--- src/rtl/alu_ctrl_pkg.sv ---
// Shared types and constants for the ALU command arbiter: FSM states,
// unit selectors, per-unit op codes and the latched command record.
package alu_ctrl_pkg;

  localparam int unsigned ALU_DW = 8;

  typedef enum logic [1:0] {
    IDLE  = 2'd0,
    ISSUE = 2'd1,
    CAPT  = 2'd2,
    RESP  = 2'd3
  } state_e;

  localparam logic UNIT_A = 1'b0;
  localparam logic UNIT_B = 1'b1;

  localparam logic [1:0] OP_A_ADD = 2'b00;
  localparam logic [1:0] OP_A_SUB = 2'b01;
  localparam logic [1:0] OP_A_OR  = 2'b10;
  localparam logic [1:0] OP_A_AND = 2'b11;

  localparam logic [1:0] OP_B_XOR = 2'b00;
  localparam logic [1:0] OP_B_SHR = 2'b01;
  localparam logic [1:0] OP_B_SHL = 2'b10;
  localparam logic [1:0] OP_B_NOT = 2'b11;

  typedef struct packed {
    logic              unit;
    logic [1:0]        op;
    logic [ALU_DW-1:0] a;
    logic [ALU_DW-1:0] b;
    logic              id;
  } cmd_t;

endpackage

--- src/rtl/rr_arb2.sv ---
// Two-way combinational arbiter: round-robin by pointer when rr_en is set,
// otherwise requester 0 wins any contention.
module rr_arb2 (
  input  logic [1:0] req,
  input  logic       ptr,
  input  logic       rr_en,
  output logic [1:0] gnt
);

  always_comb begin
    gnt = '0;
    case (req)
      2'b01:   gnt = 2'b01;
      2'b10:   gnt = 2'b10;
      2'b11:   gnt = (rr_en && ptr) ? 2'b10 : 2'b01;
      default: gnt = '0;
    endcase
  end

endmodule

--- src/rtl/alu_arbiter.sv ---
// Arbitrates two requesters onto a shared two-unit ALU: accept in IDLE,
// drive the ALU for one cycle, capture its result, return a one-cycle response.
module alu_arbiter
  import alu_ctrl_pkg::*;
#(
  parameter int unsigned RR_EN = 1,
  parameter int unsigned DW    = ALU_DW
) (
  input  logic          clk,
  input  logic          rst_n,
  input  logic          req0,
  input  logic          req1,
  input  logic          unit0,
  input  logic          unit1,
  input  logic [1:0]    op0,
  input  logic [1:0]    op1,
  input  logic [DW-1:0] a0,
  input  logic [DW-1:0] a1,
  input  logic [DW-1:0] b0,
  input  logic [DW-1:0] b1,
  output logic          ack0,
  output logic          ack1,
  output logic          rsp_valid0,
  output logic          rsp_valid1,
  output logic [DW-1:0] rsp_data,
  output logic          rsp_irq,
  output logic          alu_enable,
  output logic          alu_enable_a,
  output logic          alu_enable_b,
  output logic          alu_irq_clr,
  output logic [1:0]    alu_op_a,
  output logic [1:0]    alu_op_b,
  output logic [DW-1:0] alu_in_a,
  output logic [DW-1:0] alu_in_b,
  input  logic [DW-1:0] alu_out,
  input  logic          alu_irq
);

  localparam logic RR = (RR_EN != 0);

  state_e        state_q;
  logic          ptr_q;
  cmd_t          cmd_q;
  cmd_t          win_cmd;
  logic [1:0]    gnt;
  logic          grant_ok;
  logic          alu_en_q;
  logic          in_vld_q;
  logic          irq_clr_q;
  logic          rsp_v_q;
  logic [DW-1:0] rsp_data_q;
  logic          rsp_irq_q;

  rr_arb2 u_arb (
    .req   ({req1, req0}),
    .ptr   (ptr_q),
    .rr_en (RR),
    .gnt   (gnt)
  );

  // Grants are suppressed during reset so a held request is never latched.
  assign grant_ok = (state_q == IDLE) && rst_n;
  assign ack0     = grant_ok && gnt[0];
  assign ack1     = grant_ok && gnt[1];

  always_comb begin
    win_cmd = '0;
    if (gnt[1]) begin
      win_cmd.unit = unit1;
      win_cmd.op   = op1;
      win_cmd.a    = a1;
      win_cmd.b    = b1;
      win_cmd.id   = 1'b1;
    end else begin
      win_cmd.unit = unit0;
      win_cmd.op   = op0;
      win_cmd.a    = a0;
      win_cmd.b    = b0;
      win_cmd.id   = 1'b0;
    end
  end

  always_ff @(posedge clk) begin
    if (!rst_n) begin
      state_q    <= IDLE;
      ptr_q      <= 1'b0;
      cmd_q      <= '0;
      alu_en_q   <= 1'b0;
      in_vld_q   <= 1'b0;
      irq_clr_q  <= 1'b1;
      rsp_v_q    <= 1'b0;
      rsp_data_q <= '0;
      rsp_irq_q  <= 1'b0;
    end else begin
      case (state_q)
        IDLE: begin
          if (ack0 || ack1) begin
            state_q   <= ISSUE;
            cmd_q     <= win_cmd;
            alu_en_q  <= 1'b1;
            in_vld_q  <= 1'b1;
            irq_clr_q <= 1'b0;
            // Pointer only moves on contention, and always to the loser.
            if (RR && req0 && req1) ptr_q <= ~win_cmd.id;
          end
        end
        ISSUE: begin
          state_q  <= CAPT;
          alu_en_q <= 1'b0;
        end
        CAPT: begin
          state_q    <= RESP;
          in_vld_q   <= 1'b0;
          irq_clr_q  <= 1'b1;
          rsp_v_q    <= 1'b1;
          rsp_data_q <= alu_out;
          rsp_irq_q  <= alu_irq;
        end
        RESP: begin
          state_q <= IDLE;
          rsp_v_q <= 1'b0;
        end
        default: state_q <= IDLE;
      endcase
    end
  end

  assign alu_enable   = alu_en_q;
  assign alu_enable_a = alu_en_q && (cmd_q.unit == UNIT_A);
  assign alu_enable_b = alu_en_q && (cmd_q.unit == UNIT_B);
  assign alu_op_a     = alu_enable_a ? cmd_q.op : '0;
  assign alu_op_b     = alu_enable_b ? cmd_q.op : '0;
  assign alu_in_a     = in_vld_q ? cmd_q.a : '0;
  assign alu_in_b     = in_vld_q ? cmd_q.b : '0;
  assign alu_irq_clr  = irq_clr_q;
  assign rsp_valid0   = rsp_v_q && !cmd_q.id;
  assign rsp_valid1   = rsp_v_q && cmd_q.id;
  assign rsp_data     = rsp_data_q;
  assign rsp_irq      = rsp_irq_q;

endmodule

--- config.mk ---
export PLATFORM = ihp-sg13g2
export DESIGN_NAME = alu_arbiter
export DESIGN_NICKNAME = d
export VERILOG_FILES = /design/src/rtl/alu_ctrl_pkg.sv /design/src/rtl/rr_arb2.sv /design/src/rtl/alu_arbiter.sv
export SDC_FILE = /design/constraint.sdc
export NUM_CORES = 1
export LEC_CHECK = 0
export BUFFER_PORTS_ARGS = -buffer_cell sg13g2_buf_4
export CAP_MARGIN = 40
export CORE_ASPECT_RATIO = 0.9
export CORE_UTILIZATION = 52
export CTS_CLUSTER_DIAMETER = 100
export DETAILED_ROUTE_END_ITERATION = 10
export GPL_ROUTABILITY_DRIVEN = 1
export PLACE_DENSITY = 0.8
export SLEW_MARGIN = 15
export SYNTH_ARGS = -nofsm -noshare
export SYNTH_HDL_FRONTEND = slang
export SYNTH_SLANG_ARGS = --single-unit
export TNS_END_PERCENT = 20
--- constraint.sdc ---
create_clock -name clk -period 1.1 [get_ports clk]
set_clock_uncertainty 0.05 [all_clocks]
set_input_delay 0.22 -clock clk [delete_from_list [all_inputs] [get_ports clk]]
set_output_delay 0.22 -clock clk [all_outputs]
set_load 0.01 [all_outputs]
# --- After elaboration in Yosys (flattened, before gate mapping) ---
# Cells that the tools add are included.
totals:
  ff_bits: 36
  elab_cells: 55
  in_bits: 51
op_classes:
  bitwise: 2
  n_eq_ne: 7
  n_reduce_logical: 18
  mux: 15
op_table:
  columns: ["operator", "n"]
  rows:
  - ["2-to-1 mux 20 bit", 1]
  - ["2-to-1 mux 8 bit", 2]
  - ["== test 2 bit, second input constant", 4]
  - ["logical AND 1 bit", 8]
  - ["2-to-1 mux 2 bit", 4]
  - ["case mux 1 bit (2 select lines)", 4]
  - ["case mux 2 bit (4 select lines)", 1]
  - ["case mux 2 bit (3 select lines)", 1]
  - ["AND reduction 2 bit", 3]
  - ["nonzero test 2 bit", 3]
  - ["== test 2 x 1 -> 1 bit, second input constant", 2]
  - ["AND reduction 3 bit", 1]
  - ["zero test 2 bit", 1]
  - ["2-to-1 mux 1 bit", 2]
  - ["inequality test 2 x 1 -> 1 bit, second input constant", 1]
  - ["NOT 1 bit", 2]
  - ["zero test 1 bit", 1]
  - ["logical OR 1 bit", 1]

# --- Depth between registers and ports, before layout ---
# Gate-level depths: netlist of the first run.
depth:
  depth_word: 6
  mapped_depth: 5
  depth_no_buf: 3

# --- Hierarchy ---
# From an unflattened synthesis of the first run, not the netlist that was laid out.
unflattened:
  hier_cells: 180
  hier_area_um2: 3510.9
by_module_without_submodules:
  columns: ["module", "seq_area_each_um2", "area_per_inst_um2", "cells_each", "instances"]
  rows:
  - ["alu_arbiter", 1763.6, 3470.9, 175, 1]
  - ["rr_arb2", 0.0, 39.9, 5, 1]

# --- Worst setup path after synthesis of the first run ---
# OpenSTA, ideal clock, no wires.
synth_timing:
  path_type: "flip-flop to output port"
  start: "register state_q[1]"
  end: "output ack1"
  arrival_time_ns: 0.697
  path_stages_with_launch: 5
  required_time_ns: 0.830
  slack_ns: 0.133
  path_cell_list: "dfrbpq_1 -> nor2_2 -> buf_8 -> nand3_1 -> nor2_1"
synth_via:
  elab_chain_len: 3
synth_rtl:
  columns: ["element", "line_no", "rtl"]
  rows:
  - ["start, declared", "alu_arbiter.sv:41", "state_e state_q;"]
  - ["start signal, assigned", "alu_arbiter.sv:85", "state_q <= IDLE;"]
  - ["start signal, assigned", "alu_arbiter.sv:98", "state_q <= ISSUE;"]
  - ["start signal, assigned", "alu_arbiter.sv:108", "state_q <= CAPT;"]
  - ["zero test 2 bit", "alu_arbiter.sv:62", "assign grant_ok = (state_q == IDLE) && rst_n;"]
  - ["logical AND 1 bit", "alu_arbiter.sv:62", null]
  - ["logical AND 1 bit", "alu_arbiter.sv:64", "assign ack1 = grant_ok && gnt[1];"]
  - ["end, declared", "alu_arbiter.sv:22", "output logic ack1,"]
# Every way passes these cells.

# --- Worst setup path in the final report of the first run ---
layout_timing:
  start: "register ptr_q"
  end: "output ack1"
layout_via:
  elab_chain_len: 3
layout_rtl:
  columns: ["element", "line_no", "rtl"]
  rows:
  - ["start, declared", "alu_arbiter.sv:42", "logic ptr_q;"]
  - ["start signal, assigned", "alu_arbiter.sv:104", "if (RR && req0 && req1) ptr_q <= ~win_cmd.id;"]
  - ["2-to-1 mux 2 bit", "rr_arb2.sv:15", "2'b11: gnt = (rr_en && ptr) ? 2'b10 : 2'b01;"]
  - ["case mux 2 bit (3 select lines)", "rr_arb2.sv:12", "case (req)"]
  - ["logical AND 1 bit", "alu_arbiter.sv:64", null]
# Every way passes these cells.

==> flow_summary.ini, run 1 <==
[status]
status = complete, but fails checks
violations = negative setup slack

[power]
seq_power_share = 0.603
power.total_w = 0.003242
peakVddDrop_mv = 7.279
p_int_w = 0.002580
switching_power_w = 0.0006623
power_density_nw_per_um2 = 564.6
combPwrFrac = 0.209
p_leak_nw = 143.7
swShare = 0.2043
clockPowerShare = 0.188

[clock_tree]
cts_buffers = 9
ctsHoldBuffers = 0
clk_pin_slew_worst_paths_ns = 0.04
cts_tree = done
clockBufferDepth = 2
numClockSinks = 36
clockRootBuffer = buf_4
h-tree-depth = 3
insertion_delay_ns = 0.22

[finish]
utilization = 0.7769
layout_common_cells = buf_4 (99), inv_1 (62), nand4_1 (38)
layout_commonest_cell = buf_4
diodes = 0
nets = 469
final_cell_area_sq_um = 5743
drive_gt1_frac = 0.3048
multi_input_area_sq_um = 1588
regArea_sq_um = 1771
final_cells = 420
fillers = 346
area_delta_synth_final_pct = 39.37

[synth]
ys_top_cells_by_area = dfrbpq_1 (43%), nand4_1 (10%), inv_1 (8.1%)
synth_top_area_frac = 0.4280
ys_seq_area_frac = 0.4280
netlist_area_sq_um = 4121
yosysTopAreaCell = dfrbpq_1
syn_inst = 267
synth-seq-cells = 36
synth_warnings = 1
syn_area_per_cell_sq_um = 15.43
ys_types = 25

[drt]
first_pass_iters = 4
wl_per_cell_um = 22.97
viasPerCell = 5.321
drt_iter0_markers = 153
via_count = 2235
wirelength_mm = 9.649
antenna_left = 0
drc = 0

[worst_setup_path]
arrival_ns = 0.84
cp.required_ns = 0.83
r2r_slack_ns = 0.02
end_kind = primary output
ff2ff_path_depth = 5
worst_r2r_endpoint = cmd_q[11]
r2r_start = state_q[1]
cp-start-kind = flop
criticalPathCategory = flop to primary output
cp_max_fo = 3

[floorplanning]
die_h_um = 119.5
coreArea_sq_um = 7392
pin_count = 88
start_util = 0.5574
nWellTaps = 0
num_rows = 21
dieArea_sq_um = 15390
die_w_um = 128.8

[sta]
tightest_slew_ns = 0.1834
drv_fanout = 0
finalCritPeriodShare = 1.008
fin_crit_ns = 1.108
finalMaxSlewViolations = 0
hold_violations = 0
finalWorstSetupSlack_ns = -0.008453
rsz0062_at_grt = yes
fmax_mhz = 902.2
setup-violations-final = 1
slew_headroom = 0.9269

[place]
placed_cell_area_sq_um = 5476
hpwlAfterDp_mm = 7.892
gp_congestion = 0.5120
dp.cells = 400
io_buffers = 87

[global_routing]
grt.busiest_layer = Metal2
grt_pass1_vias = 2316
grtUsagemetal3 = 0.1337
grt_max_degree = 9
grt_pass1_wl_mm = 14.88
grt_use_metal2 = 0.2249
antenna_found_initial = 0
gr-total-overflow = 0
metal4_usage = 0.003334
globalRouteTotalUtil = 0.08795

[min_path]
hold_path.class = primary input to flop
min_to = alu_irq_clr
holdPathStages = 2
min-delay-start = rst_n

[flow_run]
drv_cap = 0
[cell type report]
cell class              instances  area share
inverters                      61     0.05940
multi-input cells             145      0.2765
flip-flops and latches         36      0.3084
clock inverters                 4    0.003791
clock buffers                   9     0.02275
tie cells                      36     0.04550
repair buffers                129      0.2837
[power by group through the flow]
stage	sequential [W]	combinational, W	clock, W
3_3_place_gp	0.00197	0.000624	0
5_1_grt	0.00196	0.000743	0.000677
2_1_floorplan	0.00197	0.000417	0
3_5_place_dp	0.00197	0.000638	0
6_report	0.00195	0.000678	0.000609
4_1_cts	0.00195	0.000657	0.000624
[how the worst max path moves through the flow]
| stage | from | endpoint | slack (ns) | cells after the start |
|---|---|---|---|---|
| after floorplan | state_q[1] | ack1 | 0.13 | 4 |
| after global placement | state_q[1] | cmd_q[18] | 0.09 | 5 |
| after detailed placement | state_q[1] | cmd_q[18] | 0.05 | 5 |
| after CTS | state_q[0] | ack1 | -0.007 | 4 |
| after global routing | ptr_q | ack1 | -0.07 | 4 |
| final | ptr_q | ack1 | -0.008 | 4 |
[synth_stat cells]
library cell / instances
nor2_1: 19
nor2b_1: 1
dfrbpq_1: 36
nand2b_1: 2
or2_1: 1
buf_4: 6
tiehi: 1
buf_1: 5
nand2b_2: 2
buf_8: 12
and4_1: 20
o21ai_1: 24
and2_1: 10
nand4_1: 38
inv_1: 61
a21oi_1: 4
nand2_1: 1
buf_16: 1
or3_1: 1
nor2_2: 2
nor3_1: 6
nand3_1: 2
mux2_1: 9
and3_1: 2
nand2_2: 1
[kinds of logic after synthesis]
logic type	count (synthesis)	synth area share
and+or+nand+nor	108	0.2787
buffers and inverters	85	0.1902
DFF	36	0.4280
AOI/OAI and AO/OA	28	0.06165
muxes	9	0.03963
other	1	0.001761
[layer usage]
metal   share of wire  wire (um)  up-vias
Metal5              0          0        -
Metal4          0.040        387        0
Metal3           0.43       4104       70
Metal2           0.53       5157      971
Metal1              -          -     1194
[state kept, by name (all words and copies together), names as in the netlist]
name / cells
rsp_v_q: 1
alu_irq_clr: 1
rsp_irq: 1
alu_enable: 1
in_vld_q: 1
state_q: 2
ptr_q: 1
cmd_q: 20
rsp_data: 8
[what timing repair did]
action,in CTS,in global routing
endpoints found under the setup margin,13,34
pin swaps,3,5
gates resized for setup,6,15
setup buffers,6,1
[worst max-delay path, stage by stage, from the launching register on]
cell	delay, ns
dfrbpq_2	0.20
nand2b_2	0.09
nand3_1	0.13
nor2_1	0.09
buf_4	0.11
[per-stage QoR]
step | TNS (ns) | hold WS [ns] | worst slack [ns]
after floorplan | 0 | 0.2382 | 0.1328
after global placement | 0 | 0.2655 | 0.09404
after detailed placement | 0 | 0.2712 | 0.05448
after CTS | -0.007332 | 0.1155 | -0.007332
after global routing | -0.2910 | 0.09160 | -0.07292
final | -0.008453 | 0.1187 | -0.008453
Power figures use the tool's default switching activity.
==> inputs of run 2 (changes only) <==
- ABC_AREA: default -> 1
- CORE_UTILIZATION: 52 -> 51
==> run 2 against run 1 <==
Net effect: the flow still finishes with violations (negative setup slack); register-to-register slack got worse by 0.02 ns; count of clock-buffer cells in the layout did not move; utilization rose by 4.8 points; clock power barely moved; first-iteration DRC count fell by 39%; global-route usage fell by 0.32 points; synthesized area fell by 4.5%; routed wire length fell by 6.2%; critical path depth rose by 1; largest cell class is now non-clock buffers.
==> flow_summary.ini, run 2 <==
[place]
gp_congestion = 0.5118
io_buffers = 87
hpwlAfterDp_mm = 7.230
place_ws_ns = -0.003464

[worst_setup_path]
ff2ff_path_depth = 8
end_kind = primary output
path_cells = nor3_2 > nand3_1 > buf_4 > inv_4 > buf_8
path_buf_inv = 3
cp_top_family = simple AND/OR/NAND/NOR gates
cp_max_fo = 3
r2r_start = state_q[1]
r2r_slack_ns = 0
criticalPathCategory = flop to primary output
cp.required_ns = 0.83
crit_path_max_incr_delay_ns = 0.19
cp-start-kind = flop
arrival_ns = 0.87
slowest_stage = dfrbpq_2
worst_r2r_endpoint = cmd_q[7]

[synth]
synth_top_area_frac = 0.4481
ys_seq_area_frac = 0.4481
synth_warnings = 1
syn_inst = 311
synth-seq-cells = 36
yosysTopAreaCell = dfrbpq_1
ys_types = 18
netlist_area_sq_um = 3935
yosysMostFrequentCell = nand2_1
ys.flop_type = dfrbpq_1
ys_top_cells_by_area = dfrbpq_1 (45%), nor2b_1 (14%), nand2_1 (11%)
syn_area_per_cell_sq_um = 12.65
synth_commonest_cells = nand2_1 (62), nor2b_1 (59), inv_1 (56), dfrbpq_1 (36), nor2_1 (25)

[clock_tree]
insertion_delay_ns = 0.21
cts_buffers = 9
h-tree-depth = 3
ctsHoldBuffers = 0
clockBufferDepth = 2
numClockSinks = 36
clk_pin_slew_worst_paths_ns = 0.04
cts_tree = done
clockRootBuffer = buf_4

[drt]
viasPerCell = 4.633
drc = 0
wl_per_cell_um = 19.22
via_count = 2182
wirelength_mm = 9.053
first_pass_iters = 4
drt_iter0_markers = 94
antenna_left = 0

[sta]
rsz0062_at_grt = yes
setup-violations-final = 2
finalCritPeriodShare = 1.033
hold_violations = 0
tightest_slew_ns = 0.1647
drv_fanout = 0
fin_crit_ns = 1.136
slew_headroom = 0.9343
finalWorstSetupSlack_ns = -0.03613
finalMaxSlewViolations = 0
fmax_mhz = 880.2
setup_tns_ns = -0.06224

[power]
peakVddDrop_mv = 4.796
power.total_w = 0.003414
p_leak_nw = 134.1
power_density_nw_per_um2 = 566.0

[finish]
area_delta_synth_final_pct = 53.25
nets = 520
drive_gt1_frac = 0.2994
diodes = 0
largest_register_ffs = 20
layout_common_cells = buf_4 (99), nor2b_1 (58), nand2_1 (57)
top_register = cmd_q
layout_commonest_cell = buf_4

[global_routing]
grt_pass1_vias = 2288
globalRouteTotalUtil = 0.08476
antenna_found_initial = 0
gr-total-overflow = 0
grt_pass1_wl_mm = 14.26
grt_max_degree = 9

[status]
violations = negative setup slack
status = complete, but fails checks

[min_path]
min_to = rsp_data[6]
hold_path.class = primary input to flop
holdPathStages = 3
min-delay-start = alu_out[6]

[floorplanning]
die_w_um = 127.6
start_util = 0.5379
die_h_um = 118.3
dieArea_sq_um = 15100
pin_count = 88
nWellTaps = 0
coreArea_sq_um = 7316
num_rows = 21

[flow_run]
drv_cap = 0
[run 2: repair_timing]
action                                  in CTS  in global routing
gates resized for setup                      9                 32
setup buffers                                6                  3
endpoints found under the setup margin      14                 41
pin swaps                                    4                  5
[run 2: cell families (layout without fill, tap and decap cells)]
logic type,Yosys count,count (layout),synth area share
buffers and inverters,75,200,0.1277
other,1,36,0.001844
and+or+nand+nor,172,172,0.3587
AOI/OAI and AO/OA,27,27,0.06362
DFF,36,36,0.4481
[run 2: power breakdown]
part / switching, W / total (W) / internal, W
combinational: 0.000336 / 0.000774 / 0.000438
sequential: 0.0000610 / 0.00203 / 0.00197
clock: 0.000300 / 0.000611 / 0.000310
total: 0.000698 / 0.00341 / 0.00272
[run 2: metal layers]
metal	track usage	routed length, um	share of wire	vias up
Metal4	0	130	0.014	0
Metal1	-	-	-	1230
Metal3	0.1198	3429	0.38	26
Metal2	0.2319	5493	0.61	926
Metal5	0	0	0	-
[run 2: worst max path at each step]
stage | slack (ns) | startpoint | cells after the start | to
finish | -0.04 | state_q[1] | 5 | ack0
global route | -0.10 | state_q[1] | 5 | ack0
CTS | -0.03 | state_q[1] | 5 | ack0
detailed placement | -0.003 | rst_n | 9 | cmd_q[12]
global placement | 0.02 | rst_n | 9 | cmd_q[10]
floorplan | 0.09 | rst_n | 6 | ack0
[run 2: layout make-up]
cell class	count	area, sq um
Sequential cell	36	1771
Tie cell	36	261.3
Timing Repair Buffer	129	1816
Fill cell	301	1285
Clock buffer	9	130.6
Multi-Input combinational cell	199	1693
Clock inverter	4	21.77
Inverter	58	337.5
[run 2: worst min-delay path, delay by kind of cell]
family / cells / cell delay, ns
AOI/OAI and AO/OA: 1 / 0.04
buffers and inverters: 2 / 0.09
[run 2: per-stage QoR]
stage | util | area (sq um) | cells | hold WS [ns]
after global routing | 0.8244 | 6031 | 471 | 0.1008
final | 0.8244 | 6031 | 471 | 0.1130
after global placement | 0.7676 | 5616 | 449 | 0.2455
after detailed placement | 0.7676 | 5616 | 449 | 0.2505
after floorplan | - | 4189 | 346 | 0.2369
after CTS | 0.7991 | 5846 | 468 | 0.1049
==> inputs of run 3 (changes only) <==
- clock period: 1.1 -> 1.2 ns (I/O delays scaled with it)
==> run 3 against run 2 <==
Net effect: the flow now finishes without violations; worst hold slack better by 0.021 ns; power decreased by 10%; sequential power decreased by 9%; combinational power down 14%; die area did not move; critical path depth did not move; largest cell class is now registers; largest power group unchanged.
==> flow_summary.ini, run 3 (synthesis results as in run 2) <==
[finish]
multi_input_area_sq_um = 1669
drive_gt1_frac = 0.2655
area_delta_synth_final_pct = 48.73
final_cells = 467
regArea_sq_um = 1769
top_register = cmd_q
diodes = 0
layout_commonest_cell = buf_4
nets = 516
fillers = 317
layout_common_cells = buf_4 (99), nand2_1 (60), nor2b_1 (59)
largest_register_ffs = 20

[worst_setup_path]
arrival_ns = 0.89
worst_r2r_endpoint = cmd_q[8]
criticalPathCategory = flop to primary output
ff2ff_path_depth = 8
cp_top_family = buffers and inverters
end_kind = primary output
cp-start-kind = flop
r2r_start = state_q[0]
path_buf_inv = 3
worstSetupStartpoint = state_q[0]
path_cells = nor3_2 > nand2_2 > buf_2 > inv_1 > buf_4
slowest_stage = dfrbpq_2
cp.required_ns = 0.91
crit_path_max_incr_delay_ns = 0.20
r2r_slack_ns = 0.07
cp_max_fo = 5

[drt]
first_pass_iters = 4
drc = 0
wirelength_mm = 8.601
drt_iter0_markers = 101
wl_per_cell_um = 18.42
antenna_left = 0
wl_metal3_mm = 3.395
viasPerCell = 4.559
wl_metal4_um = 193
metal2_length_mm = 4.982
via_count = 2129

[global_routing]
globalRouteTotalUtil = 0.08115
antenna_found_initial = 0
grt_max_degree = 9
metal4_usage = 0
grt_use_metal2 = 0.2152
grtUsagemetal3 = 0.1200
grt_pass1_vias = 2184
gr-total-overflow = 0
grt.busiest_layer = Metal2
grt_pass1_wl_mm = 13.50

[status]
status = completed

[floorplanning]
pin_count = 88
die_w_um = 127.6
start_util = 0.5379
nWellTaps = 0
dieArea_sq_um = 15100
num_rows = 21
die_h_um = 118.3
coreArea_sq_um = 7316

[sta]
finalCritPeriodShare = 0.9858
tightest_slew_ns = 0.3176
rsz0062_at_grt = yes
setup-violations-final = 0
hold_violations = 0
finalMaxSlewViolations = 0
fmax_mhz = 845.3
fin_crit_ns = 1.183
drv_fanout = 0
slew_headroom = 0.8733

[clock_tree]
insertion_delay_ns = 0.22
cts_tree = done
clk_pin_slew_worst_paths_ns = 0.04
cts_buffers = 9
numClockSinks = 36
ctsHoldBuffers = 0
clockRootBuffer = buf_4
h-tree-depth = 3
clockBufferDepth = 2

[min_path]
hold_path.class = primary input to flop
holdPathStages = 3
min_to = rsp_data[6]
min-delay-start = alu_out[6]

[place]
hpwlAfterDp_mm = 7.166
gp_congestion = 0.5080
io_buffers = 87
dp.cells = 445

[flow_run]
drv_cap = 0

[power]
power_density_nw_per_um2 = 524.1
p_leak_nw = 140.8
peakVddDrop_mv = 5.953
power.total_w = 0.003068
-- run 3: cell types whose count changed in the layout (fill, tap and decap cells not counted), moves of 2 or more --
| cell | before | now |
|---|---|---|
| nand2_1 | 57 | 60 |
| buf_1 | 18 | 22 |
| inv_1 | 56 | 58 |
| nand2_2 | 6 | 3 |
| buf_8 | 13 | 6 |
-- run 3: layout make-up --
| type | instances | area share |
|---|---|---|
| Inverter | 58 | 0.05642 |
| Timing Repair Buffer | 125 | 0.2855 |
| Tie cell | 36 | 0.04464 |
| Sequential cell | 36 | 0.3022 |
| Multi-Input combinational cell | 199 | 0.2852 |
| Clock inverter | 4 | 0.003720 |
| Clock buffer | 9 | 0.02232 |
-- run 3: layer usage --
layer   part of all wire  up-vias
Metal5            0.0033        -
Metal1                 -     1226
Metal3              0.39       31
Metal4             0.022        2
Metal2              0.58      870
-- run 3: where the power goes --
group	internal [W]	switching [W]
clock	0.000284	0.000268
sequential	0.00180	0.0000483
combinational	0.000367	0.000297
total	0.00245	0.000613
-- run 3: worst max-delay path by stage --
| stage | to | slack, ns | depth (start not counted) |
|---|---|---|---|
| 3_5_place_dp | cmd_q[17] | 0.01 | 9 |
| 6_report | ack1 | 0.02 | 5 |
| 2_1_floorplan | ack0 | 0.15 | 6 |
| 3_3_place_gp | cmd_q[8] | 0.04 | 9 |
| 5_1_grt | ack1 | -0.06 | 5 |
| 4_1_cts | ack1 | -0.0008 | 6 |
-- run 3: timing repair --
item | 4_1_cts | 5_1_grt
gates resized for setup | 7 | 13
pin swaps | 3 | 3
setup buffers | 4 | 6
endpoints found under the setup margin | 2 | 35
-- run 3: per-stage QoR --
stage | util | cell area [sq um] | hold WS [ns] | worst slack, ns | TNS (ns)
final | 0.8001 | 5853 | 0.1340 | 0.01700 | 0
after global routing | 0.8001 | 5853 | 0.1094 | -0.05774 | -0.1016
after CTS | 0.7877 | 5763 | 0.1226 | -0.0008145 | -0.0008145
after detailed placement | 0.7597 | 5558 | 0.2462 | 0.01113 | 0
after global placement | 0.7597 | 5558 | 0.2451 | 0.04296 | 0
after floorplan | - | 4189 | 0.2369 | 0.1500 | 0
-- run 3: tightest hold or removal path, stage by stage --
cell and delay (ns):
buf_4 0.06, inv_1 0.03, a21oi_1 0.04
